===== config.mk =====
export PLATFORM = ihp-sg13g2
export DESIGN_NAME = either_edge_detector
export DESIGN_NICKNAME = d
export VERILOG_FILES = /design/src/rtl/edge_lane.sv /design/src/rtl/either_edge_detector.sv
export SDC_FILE = /design/constraint.sdc
export NUM_CORES = 1
export LEC_CHECK = 0
export BUFFER_PORTS_ARGS = -buffer_cell sg13g2_buf_2
export CAP_MARGIN = 20
export CORE_AREA = 18 18 81 84
export DETAILED_ROUTE_END_ITERATION = 10
export DIE_AREA = 0 0 99 102
export SYNTH_ARGS = -nofsm -noshare
export SYNTH_HDL_FRONTEND = slang
export SYNTH_SLANG_ARGS = --single-unit

===== constraint.sdc =====
create_clock -name clk -period 0.82 [get_ports clk]
set_clock_uncertainty 0.2 [all_clocks]
set_input_delay 0.041 -clock clk [delete_from_list [all_inputs] [get_ports clk]]
set_output_delay 0.041 -clock clk [all_outputs]
set_load 0.01 [all_outputs]

===== src/rtl/edge_lane.sv =====
// Single-bit any-edge detector lane.
// Optional synchronizer chain, history flop, first-sample arming gate and
// registered rise/fall/detect strobes. Reset is asynchronous, active-low.
module edge_lane #(
    parameter int SYNC_STAGES = 0
) (
    input  logic d,
    input  logic clk,
    input  logic rst,
    output logic detect,
    output logic rise,
    output logic fall
);

    logic s;
    logic prev_reg;
    logic armed_reg;
    logic detect_reg;
    logic rise_reg;
    logic fall_reg;
    logic rise_next;
    logic fall_next;

    generate
        if (SYNC_STAGES == 0) begin : g_nosync
            assign s = d;
        end else begin : g_sync
            logic [SYNC_STAGES-1:0] sync_reg;

            // Shift the raw input through the synchronizer chain
            always_ff @(posedge clk or negedge rst) begin
                if (!rst) begin
                    sync_reg <= '0;
                end else begin
                    for (int i = SYNC_STAGES - 1; i > 0; i--) begin
                        sync_reg[i] <= sync_reg[i-1];
                    end
                    sync_reg[0] <= d;
                end
            end

            assign s = sync_reg[SYNC_STAGES-1];
        end
    endgenerate

    // Edge terms between the current sample and the previous one
    always_comb begin
        rise_next = s & ~prev_reg;
        fall_next = ~s & prev_reg;
    end

    // History, arming and registered strobes; the first sample after reset
    // only loads the history so a level already high is not seen as an edge
    always_ff @(posedge clk or negedge rst) begin
        if (!rst) begin
            prev_reg   <= 1'b0;
            armed_reg  <= 1'b0;
            detect_reg <= 1'b0;
            rise_reg   <= 1'b0;
            fall_reg   <= 1'b0;
        end else begin
            prev_reg  <= s;
            armed_reg <= 1'b1;
            if (armed_reg) begin
                detect_reg <= rise_next | fall_next;
                rise_reg   <= rise_next;
                fall_reg   <= fall_next;
            end else begin
                detect_reg <= 1'b0;
                rise_reg   <= 1'b0;
                fall_reg   <= 1'b0;
            end
        end
    end

    assign detect = detect_reg;
    assign rise   = rise_reg;
    assign fall   = fall_reg;

endmodule


===== src/rtl/either_edge_detector.sv =====
// Multi-bit any-edge detector: WIDTH independent edge_lane instances.
// Produces one-cycle registered detect/rise/fall strobes per bit.
module either_edge_detector #(
    parameter int WIDTH       = 1,
    parameter int SYNC_STAGES = 0
) (
    input  logic [WIDTH-1:0] D,
    input  logic             clk,
    input  logic             rst,
    output logic [WIDTH-1:0] detect,
    output logic [WIDTH-1:0] rise,
    output logic [WIDTH-1:0] fall
);

    genvar gi;
    generate
        for (gi = 0; gi < WIDTH; gi++) begin : g_lane
            edge_lane #(
                .SYNC_STAGES(SYNC_STAGES)
            ) u_lane (
                .d      (D[gi]),
                .clk    (clk),
                .rst    (rst),
                .detect (detect[gi]),
                .rise   (rise[gi]),
                .fall   (fall[gi])
            );
        end
    endgenerate

endmodule


===== ihp-sg13g2_excerpts/config.mk =====
# Excerpt of ihp-sg13g2/config.mk
# A value set with ?= is a default, which the design's own settings replace.
export DONT_USE_CELLS += \
sg13g2_lgcp_1 \
sg13g2_sighold \
sg13g2_slgcp_1 \
sg13g2_dfrbp_2
export IO_PLACER_V ?= Metal2
export IO_PLACER_H ?= Metal3
export MIN_ROUTING_LAYER    ?= Metal2
export MAX_ROUTING_LAYER    ?= Metal5

===== ihp-sg13g2_excerpts/tech.lef =====
# Excerpt of ihp-sg13g2/lef/sg13g2_tech.lef
LAYER Metal2
  TYPE ROUTING ;
  DIRECTION VERTICAL ;
  PITCH 0.48 ;
  WIDTH 0.20 ;
END Metal2
LAYER Metal3
  TYPE ROUTING ;
  DIRECTION HORIZONTAL ;
  PITCH 0.42 ;
  WIDTH 0.20 ;
END Metal3
LAYER Metal4
  TYPE ROUTING ;
  DIRECTION VERTICAL ;
  PITCH 0.48 ;
  WIDTH 0.20 ;
END Metal4
LAYER Metal5
  TYPE ROUTING ;
  DIRECTION HORIZONTAL ;
  PITCH 0.42 ;
  WIDTH 0.20 ;
END Metal5
# Excerpt of ihp-sg13g2/lef/sg13g2_stdcell.lef
SITE CoreSite
  CLASS CORE ;
  SIZE 0.48 BY 3.78 ;
END CoreSite

===== ihp-sg13g2_excerpts/setRC.tcl =====
# Excerpt of ihp-sg13g2/setRC.tcl
# kohm/um and pF/um, for estimates until the routed wires are extracted.
set_layer_rc -layer Metal2 -resistance 2.53519E-03 -capacitance 1.69121E-04
set_layer_rc -layer Metal3 -resistance 1.54329E-03 -capacitance 1.82832E-04
set_layer_rc -layer Metal4 -resistance 6.31424E-04 -capacitance 1.66454E-04
set_layer_rc -layer Metal5 -resistance 6.84051E-04 -capacitance 8.57431E-05
set_wire_rc -signal -resistance 2.07259E-03 -capacitance 1.73072E-04
set_wire_rc -clock -resistance 2.48603E-03 -capacitance 1.44812E-04

===== ihp-sg13g2_excerpts/cells.lib =====
/* Parts of the Liberty data used for synthesis and timing (excerpt, values as in the source). It
   holds, for a selection of cell families, the type with the most instances after synthesis (run
   1). It also covers part of the worst setup path after synthesis (run 1). Delay tables are given
   for some arcs of that path. Of an arc's conditions, only those that set its delay on the path are
   kept. Everything else is left out. */
/* ihp-sg13g2/lib/sg13g2_stdcell_typ_1p20V_25C.lib */
library (sg13g2_stdcell_typ_1p20V_25C) {
  delay_model : table_lookup;
  capacitive_load_unit (1,pf);
  leakage_power_unit : "1pW";
  time_unit : "1ns";
  voltage_unit : "1V";
  nom_temperature : 25;
  nom_voltage : 1.2;
  operating_conditions (sg13g2_stdcell_typ_1p20V_25C) {
    process : 1;
    temperature : 25;
    voltage : 1.2;
  }
  lu_table_template (TIMING_DELAY_7x7ds1) {
    variable_1 : input_net_transition;
    variable_2 : total_output_net_capacitance;
  }
  cell (sg13g2_and2_1) {
    area : 9.072;
    cell_leakage_power : 137.61;
    pin (X) {
      direction : "output";
      function : "(A*B)";
      max_capacitance : 0.3;
      timing () {
        related_pin : "B";
        timing_sense : positive_unate;
        timing_type : combinational;
        cell_rise (TIMING_DELAY_7x7ds1) {
          index_1 ("0.0186, 0.0966, 0.174, 0.3294, 0.6408, 1.263, 2.5074");
          index_2 ("0.001, 0.0234, 0.039, 0.0648, 0.108, 0.18, 0.3");
          values ( \
            "0.0708644, 0.139707, 0.183297, 0.254913, 0.374553, 0.573992, 0.906072", \
            "0.101782, 0.171414, 0.21506, 0.286705, 0.406499, 0.60576, 0.938076", \
            "0.12286, 0.19369, 0.237393, 0.309169, 0.428788, 0.628273, 0.960245", \
            "0.153264, 0.226618, 0.270243, 0.341977, 0.461873, 0.661303, 0.993491", \
            "0.194895, 0.275986, 0.319144, 0.390797, 0.510158, 0.709518, 1.04161", \
            "0.249501, 0.343695, 0.388548, 0.460117, 0.57928, 0.778562, 1.11102", \
            "0.321032, 0.436225, 0.485923, 0.559083, 0.679413, 0.879465, 1.2122" \
          );
        }
      }
    }
    pin (A) {
      direction : "input";
      capacitance : 0.00254256;
      rise_capacitance : 0.00254437;
      fall_capacitance : 0.00254074;
    }
    pin (B) {
      direction : "input";
      capacitance : 0.00253612;
      rise_capacitance : 0.0025895;
      fall_capacitance : 0.00248274;
    }
  }
  cell (sg13g2_dfrbpq_1) {
    area : 48.9888;
    cell_leakage_power : 510.516;
    pin (Q) {
      direction : "output";
      function : "IQ";
      max_capacitance : 0.3;
      timing () {
        related_pin : "CLK";
        timing_sense : non_unate;
        timing_type : rising_edge;
        cell_rise (TIMING_DELAY_7x7ds1) {
          index_1 ("0.0186, 0.0966, 0.174, 0.3294, 0.6408, 1.263, 2.5074");
          index_2 ("0.001, 0.0234, 0.039, 0.0648, 0.108, 0.18, 0.3");
          values ( \
            "0.156312, 0.221556, 0.264872, 0.336742, 0.456284, 0.655461, 0.98727", \
            "0.193883, 0.259702, 0.303134, 0.374646, 0.494267, 0.693571, 1.02603", \
            "0.219552, 0.28525, 0.328671, 0.400172, 0.519756, 0.718981, 1.05283", \
            "0.258003, 0.323679, 0.367198, 0.438686, 0.558207, 0.75734, 1.0894", \
            "0.313349, 0.378983, 0.422406, 0.494019, 0.613563, 0.812697, 1.14462", \
            "0.389671, 0.455303, 0.498808, 0.570266, 0.689911, 0.889149, 1.22102", \
            "0.492522, 0.55849, 0.601935, 0.673454, 0.793027, 0.992345, 1.32417" \
          );
        }
      }
    }
    pin (CLK) {
      direction : "input";
      capacitance : 0.00276968;
      rise_capacitance : 0.00296935;
      fall_capacitance : 0.00253673;
    }
    pin (D) {
      direction : "input";
      capacitance : 0.00141962;
      rise_capacitance : 0.00140953;
      fall_capacitance : 0.00142972;
    }
    pin (RESET_B) {
      direction : "input";
      capacitance : 0.00508666;
      rise_capacitance : 0.00509659;
      fall_capacitance : 0.00507838;
    }
    ff (IQ,IQN) {
      clear : "RESET_B'";
      clocked_on : "CLK";
      next_state : "D";
    }
  }
  cell (sg13g2_nor2b_1) {
    area : 9.072;
    cell_leakage_power : 130.258;
    pin (Y) {
      direction : "output";
      function : "!(A+!B_N)";
      max_capacitance : 0.3;
    }
    pin (A) {
      direction : "input";
      capacitance : 0.00292348;
      rise_capacitance : 0.00299738;
      fall_capacitance : 0.00284958;
    }
    pin (B_N) {
      direction : "input";
      capacitance : 0.00226593;
      rise_capacitance : 0.00229613;
      fall_capacitance : 0.00223574;
    }
  }
  cell (sg13g2_xor2_1) {
    area : 14.5152;
    cell_leakage_power : 184.817;
    pin (X) {
      direction : "output";
      function : "(A^B)";
      max_capacitance : 0.3;
      timing () {
        related_pin : "B";
        timing_sense : positive_unate;
        timing_type : combinational;
        when : "!A";
        cell_rise (TIMING_DELAY_7x7ds1) {
          index_1 ("0.0186, 0.0966, 0.174, 0.3294, 0.6408, 1.263, 2.5074");
          index_2 ("0.001, 0.0234, 0.039, 0.0648, 0.108, 0.18, 0.3");
          values ( \
            "0.0748588, 0.203347, 0.292217, 0.440351, 0.688996, 1.10486, 1.79748", \
            "0.106176, 0.236836, 0.326459, 0.474968, 0.723575, 1.1395, 1.83238", \
            "0.127468, 0.258204, 0.347816, 0.496313, 0.745252, 1.16054, 1.85355", \
            "0.158904, 0.289961, 0.379787, 0.528071, 0.776976, 1.1926, 1.8856", \
            "0.203132, 0.33678, 0.426962, 0.574869, 0.823816, 1.23898, 1.93141", \
            "0.26273, 0.40308, 0.493507, 0.641577, 0.890709, 1.30495, 1.99694", \
            "0.338786, 0.497061, 0.586137, 0.734581, 0.983348, 1.39776, 2.08997" \
          );
        }
      }
    }
    pin (A) {
      direction : "input";
      capacitance : 0.00574527;
      rise_capacitance : 0.00581365;
      fall_capacitance : 0.00567688;
    }
    pin (B) {
      direction : "input";
      capacitance : 0.00513561;
      rise_capacitance : 0.00521677;
      fall_capacitance : 0.00505445;
    }
  }
}

# The excerpt's cells in the synthesized netlist (run 1)

Cells by type:

| cell            | number | area of all instances (µm²) |
|---|---|---|
| dfrbpq_1        | 5      | 244.9 |
| and2_1          | 3      | 27.2 |
| nor2b_1         | 2      | 18.1 |
| xor2_1          | 1      | 14.5 |
| other types (1) | 1      | 7.3 |
| all cells       | 12     | 312.1 |

# Cell delays on the worst setup path before layout (run 1)

OpenSTA, ideal clock, no wires.

Kind: register to register
Clock arrival at the launching flip-flop: 0.0000 ns

Arcs:

| cell     | timing arc | transitions  | slew at the input (ns) | fanout | load (pF) | arc delay (ns) |
|---|---|---|---|---|---|---|
| dfrbpq_1 | CLK to Q   | rise to rise | 0.0000                 | 3      | 0.0105    | 0.1750 |
| xor2_1   | B to X     | rise to rise | 0.0537                 | 1      | 0.0026    | 0.0981 |
| and2_1   | B to X     | rise to rise | 0.0498                 | 1      | 0.0014    | 0.0845 |

Arrival time: 0.3576 ns
Data required time: 0.5040 ns
Slack: 0.1464 ns

==> results of run 1 <==
[metrics by stage]
| stage | util (%) | hold slack (ps) | area (sq um) |
|---|---|---|---|
| 2_1_floorplan | - | -126.8 | 312.1 |
| 4_1_cts | 10.14 | -190.3 | 406.4 |
| 5_1_grt | 10.14 | -194.9 | 406.4 |
| 6_report | 10.14 | -187.8 | 406.4 |
| 3_5_place_dp | 8.914 | -35.05 | 357.4 |
| 3_3_place_gp | 8.914 | -44.25 | 357.4 |
[kinds of logic (layout without fill, tap and decap cells)]
| group | count (synthesis) | after routing | share of synthesized area, % |
|---|---|---|---|
| flops | 5 | 5 | 78.49 |
| simple gates | 5 | 5 | 14.53 |
| other cells | 1 | 1 | 2.326 |
| xor+xnor | 1 | 1 | 4.651 |
| buf+inv | 0 | 10 | 0 |
[per-layer routing]
layer | GRT usage [%] | up-vias | part of all wire, %
Metal5 | 0 | - | 0
Metal4 | 0 | 0 | 0
Metal3 | 1.932 | 0 | 59
Metal2 | 1.410 | 39 | 41
Metal1 | - | 60 | -
[path summary, 6_finish.rpt]
kind / from / to / slack [ps] / depth (start not counted)
setup / recovery: g_lane[0].u_lane.prev_reg / g_lane[0].u_lane.detect / 110 / 2
hold / removal: D / g_lane[0].u_lane.prev_reg / -190 / 1
setup reg to reg: g_lane[0].u_lane.prev_reg / g_lane[0].u_lane.detect / 110 / 2
hold reg to reg: g_lane[0].u_lane.armed_reg / g_lane[0].u_lane.rise / 80 / 1
max in group asynchronous: rst / g_lane[0].u_lane.detect / 130 / 2
min in group asynchronous: rst / g_lane[0].u_lane.fall / 270 / 2
[cells in the final DEF (no fill, tap or decap), drive strengths merged]
| master | netlist | routed |
|---|---|---|
| and2 | 3 | 3 |
| xor2 | 1 | 1 |
| buf | 0 | 8 |
| inv | 0 | 1 |
| dfrbpq | 5 | 5 |
| dlygate4sd3 | 0 | 1 |
| tiehi | 1 | 1 |
| nor2b | 2 | 2 |
[cell type report]
class | count | area, sq um
Fill cell | 305 | 3603
Sequential cell | 5 | 244.9
Timing Repair Buffer | 6 | 61.69
Multi-Input combinational cell | 6 | 59.88
Clock buffer | 3 | 27.22
Tie cell | 1 | 7.258
Clock inverter | 1 | 5.443
[power breakdown]
group          total (uW)  internal, uW  switching, uW
Combinational        25.2          14.7           10.5
Clock                 142          75.5           66.0
Sequential            342           339           3.08
[critical path, stage by stage, from the launching register on]
cell,delay [ps]
dfrbpq_1,200
xor2_1,110
and2_1,90
==> summary.md, run 1 <==
| Metric | Value |
|---|---|
| Status | finished, violations left |
| Failing checks | hold timing |
| Global-route wire length before repair | 763 um |
| Dpl cells | 17 |
| Fmax | 1409 MHz |
| Top cells by count, synth | dfrbpq_1 (5), and2_1 (3), nor2b_1 (2) |
| Synth Area per Inst | 26.01 sq um |
| Dominant synthesized flop cell | dfrbpq_1 |
| Top-area cell type share of the netlist area | 78.49% |
| Fin nets | 26 |
| Vias in the first global route | 109 |
| #FFs+latches synth | 5 |
| Worst-path maximum fanout | 3 |
| Pwr Total | 509.0 uW |
| Largest net degree at the start of global routing | 6 |
| Cells after Synth | 12 |
| Syn_nets | 15 |
| Drt total wl | 485 um |
| Post-Layout Cell Count | 22 |
| Count leader, synth | dfrbpq_1 |
| # Post-CTS Setup Buffers | 0 |
| Post-DR vias/cell | 4.500 |
| Static Leak | 0.2257 uW |
| Pins over their fanout limit | 0 |
| Pwr per Cell Area | 1252 nW/um^2 |
| Reg clk slew, reported paths | 40 ps |
| CTS Buffer Depth | 2 |
| Final hold violation count | 4 |
| Row cnt | 17 |
| Critical path arrival | 540 ps |
| Setup WS post-layout | 110.5 ps |
| Die H | 102 um |
| Top-level I/O count | 6 |
| Setup violators final | 0 |
| Post-Place Worst Slack | 119.9 ps |
| Post-synthesis sequential area ratio | 78.49% |
| Initial Util | 7.783% |
| CTS tree | built |
| Vias | 99 |
| Metal3 WL | 285 um |
| N_taps | 0 |
| DRC | 0 |
| Max Cap Viol | 0 |
| Synth area leaders | dfrbpq_1 (78%), and2_1 (8.7%), nor2b_1 (5.8%) |
| Layout area overhead | 30.23% |
| Total Negative Setup Slacks | 0 ps |
| DR iter-0 viols | 6 |
| Die area | 10100 sq um |
| Peak supply drop | 1.129 mV |
| Max transition margin | 96.90% |
| Post-CTS sizing | 0 |
| Die Width | 99 um |
| Yosys warns | 1 |
| Req. time, crit path | 650 ps |
| Worst-Margin Slew | 77.67 ps |
| All-Layer GR Usage | 0.8552% |
| Gpl congestion | 0.4391 |
| Clock tree sinks | 5 |
| Initial antenna violation count | 0 |
| WHS | -187.8 ps |
| Worst-skew pair later-pin latency | 140 ps |
| Root buffer cell | buf_2 |
| Period utilization | 86.53% |
| Gr ovfl total | 0 |
| RSZ-0062 raised after global routing | false |
| Syn Std Cell Area | 312.1 sq um |
| N_diodes | 0 |
| CTS Buf Count | 3 |
| Fraction of layout cells with a size suffix above 1 | 36.36% |
| CORE AREA | 4010 sq um |
| Routed wl Metal4 | 0 um |
| Post-route minimum period | 709.5 ps |
| TritonRoute pass-1 iters | 2 |
| Crit Path Category | reg -> reg |
| Max-slew violation count | 0 |
| Hold_buf cts | 1 |
| Worst Setup Start Kind | register |
| Antenna viol nets, final | 0 |
| Wire length on Metal2 | 199 um |
| Synth unique cells | 5 |
| Crit. End Element | register |
| Routed wire per std cell | 22.05 um |
| Area leader, netlist | dfrbpq_1 |
| Port Buffers | 5 |
| H-Tree Depth | 1 |
| HP Class | in -> reg |
Power figures use the tool's default switching activity.
==> run 2, diff against run 1 <==
--- a/config.mk
+++ b/config.mk
@@ -12,4 +12,5 @@
 export DIE_AREA = 0 0 99 102
 export SYNTH_ARGS = -nofsm -noshare
 export SYNTH_HDL_FRONTEND = slang
+export SYNTH_HIERARCHICAL = 1
 export SYNTH_SLANG_ARGS = --single-unit
==> summary.md, run 2 <==
| Metric | Value |
|---|---|
| Syn Std Cell Area | 308.4 sq um (was 312.1 sq um) |
| Peak supply drop | 0.9683 mV (was 1.129 mV) |
| Hold_buf cts | 1 (unchanged) |
| Top-level I/O count | 6 (unchanged) |
| Dominant synthesized flop cell | dfrbpq_1 (unchanged) |
| Fraction of layout cells with a size suffix above 1 | 36.36% (unchanged) |
| CTS Buf Count | 3 (unchanged) |
| Period utilization | 86.92% (was 86.53%) |
| Worst-skew pair later-pin latency | 140 ps (about the same) |
| Status | finished, violations left (unchanged) |
| CTS tree | built (unchanged) |
| Max transition margin | 97.18% (was 96.90%) |
| CORE AREA | 4010 sq um (unchanged) |
| # Post-CTS Setup Buffers | 0 (unchanged) |
| Worst-Margin Slew | 70.79 ps (was 77.67 ps) |
| Crit-path cells | xor2_1, and2_1 (unchanged) |
| Gr ovfl total | 0 (unchanged) |
| Reg clk slew, reported paths | 40 ps (about the same) |
| Pins over their fanout limit | 0 (unchanged) |
| Reg2reg path depth | 2 (unchanged) |
| Crit path largest cell delay | 200 ps (about the same) |
| Metal3 WL | 264 um (was 285 um) |
| Synth area leaders | dfrbpq_1 (79%), and2_1 (5.9%), xor2_1 (4.7%) (was dfrbpq_1 (78%), and2_1 (8.7%), nor2b_1 (5.8%)) |
| Vias in the first global route | 111 (was 109) |
| Die H | 102 um (unchanged) |
| Final hold violation count | 4 (unchanged) |
| Crit Path Category | reg -> reg (unchanged) |
| H-Tree Depth | 1 (unchanged) |
| Gpl congestion | 0.4392 (was 0.4391) |
| Initial antenna violation count | 0 (unchanged) |
| Crit. End Element | register (unchanged) |
| Failing checks | hold timing (unchanged) |
| Worst-path maximum fanout | 3 (unchanged) |
| Synth Area per Inst | 25.70 sq um (was 26.01 sq um) |
| Die Width | 99 um (unchanged) |
| Routed wl Metal4 | 0 um (unchanged) |
| Post-route minimum period | 712.8 ps (was 709.5 ps) |
| Wire length on Metal2 | 177 um (was 199 um) |
| Row cnt | 17 (unchanged) |
| TritonRoute pass-1 iters | 2 (unchanged) |
| Most frequent cells in the layout | buf_2 (8), dfrbpq_1 (5), and2_1 (2) (was buf_2 (8), dfrbpq_1 (5), and2_1 (3)) |
| Worst hold stages | 1 (unchanged) |
| Post-synthesis sequential area ratio | 79.41% (was 78.49%) |
| Die area | 10100 sq um (unchanged) |
| Layout area overhead | 30.59% (was 30.23%) |
| Count leader, synth | dfrbpq_1 (unchanged) |
| Routed wire per std cell | 20.09 um (was 22.05 um) |
| Initial Util | 7.692% (was 7.783%) |
| Util after Layout | 10.05% (was 10.14%) |
| Largest net degree at the start of global routing | 6 (unchanged) |
| Drt total wl | 442 um (was 485 um) |
| Top cells by count, synth | dfrbpq_1 (5), and2_1 (2) (was dfrbpq_1 (5), and2_1 (3), nor2b_1 (2)) |
| #FFs+latches synth | 5 (unchanged) |
| Area leader, netlist | dfrbpq_1 (unchanged) |
| HP Class | in -> reg (unchanged) |
| Max Cap Viol | 0 (unchanged) |
| Max-slew violation count | 0 (unchanged) |
| Static Leak | 0.2260 uW (was 0.2257 uW) |
| Yosys warns | 4 (was 1) |
| Clock tree sinks | 5 (unchanged) |
| DRC | 0 (unchanged) |
| N_taps | 0 (unchanged) |
| Worst Setup Start Kind | register (unchanged) |
| Fin nets | 26 (unchanged) |
| Vias | 95 (was 99) |
| RSZ-0062 raised after global routing | false (unchanged) |
| Root buffer cell | buf_2 (unchanged) |
| DR iter-0 viols | 18 (was 6) |
| All-Layer GR Usage | 0.7718% (was 0.8552%) |
| Req. time, crit path | 650 ps (about the same) |
| Total Negative Setup Slacks | 0 ps (unchanged) |
| Most common cell after layout, fill and taps aside | buf_2 (unchanged) |
| Setup violators final | 0 (unchanged) |
| WHS | -185.6 ps (was -187.8 ps) |
| Fill cells | 307 (was 305) |
| Post-DR vias/cell | 4.318 (was 4.500) |
| Synth unique cells | 7 (was 5) |
| Max layer used | Metal3 (unchanged) |
| CTS Buffer Depth | 2 (unchanged) |
| Critical path arrival | 540 ps (about the same) |
| Critical Path Slowest Stage Cell | dfrbpq_1 (unchanged) |
| Fmax | 1403 MHz (was 1409 MHz) |
| Port Buffers | 5 (unchanged) |
| Post-CTS sizing | 0 (unchanged) |
| Global-route wire length before repair | 684 um (was 763 um) |
| Top-area cell type share of the netlist area | 79.41% (was 78.49%) |
| Antenna viol nets, final | 0 (unchanged) |
| N_diodes | 0 (unchanged) |
| Pwr per Cell Area | 1237 nW/um^2 (was 1252 nW/um^2) |
| Cells after Synth | 12 (unchanged) |
| Syn_nets | 15 (unchanged) |
## run 2: power breakdown
part | switching (uW) | internal, uW
clock | 56.6 | 75.2
combinational | 10.2 | 13.5
sequential | 3.10 | 339
total | 69.9 | 428
## run 2: per-layer routing
metal	global-route usage, %	vias up
Metal2	1.410	36
Metal3	1.635	0
Metal5	0	-
Metal4	0	0
Metal1	-	59
## run 2: kinds of logic after synthesis
kind of cell / after synthesis / synth area share, %
xor gates and xnor gates: 1 / 4.706
other: 1 / 2.353
and+or+nand+nor: 5 / 13.53
DFF: 5 / 79.41
## run 2: stage by stage
stage               total power [uW]  std cells  area [sq um]  setup WS, ps
floorplan                      353.4         12         308.4         143.5
global placement               365.7         17         353.8         137.2
detailed placement             367.1         17         353.8         115.7
CTS                            504.8         22         402.8         102.1
global route                   520.7         22         402.8         72.54
finish                         498.2         22         402.8         107.2
## run 2: area by class of cell
cell class              count  area [sq um]  area share [%]
clock buffers               3         27.22           6.757
clock inverters             1         5.443           1.351
multi-input cells           6         56.25           13.96
flip-flops and latches      5         244.9           60.81
tie cells                   1         7.258           1.802
repair buffers              6         61.69           15.32
## run 2: path summary, 6_finish.rpt
check	startpoint	slack, ps	end
max	g_lane[0].u_lane/prev_reg	110	g_lane[0].u_lane/detect
min	D	-190	g_lane[0].u_lane/prev_reg
max reg2reg	g_lane[0].u_lane/prev_reg	110	g_lane[0].u_lane/detect
min reg2reg	g_lane[0].u_lane/armed_reg	80	g_lane[0].u_lane/detect
max in group asynchronous	rst	130	g_lane[0].u_lane/fall
min in group asynchronous	rst	270	g_lane[0].u_lane/detect
## run 2: critical path: cells and delay by family (launching register included)
family           cells  cell delay (ps)
XOR/XNOR             1              110
flip-flops           1              200
AND/OR/NAND/NOR      1               90
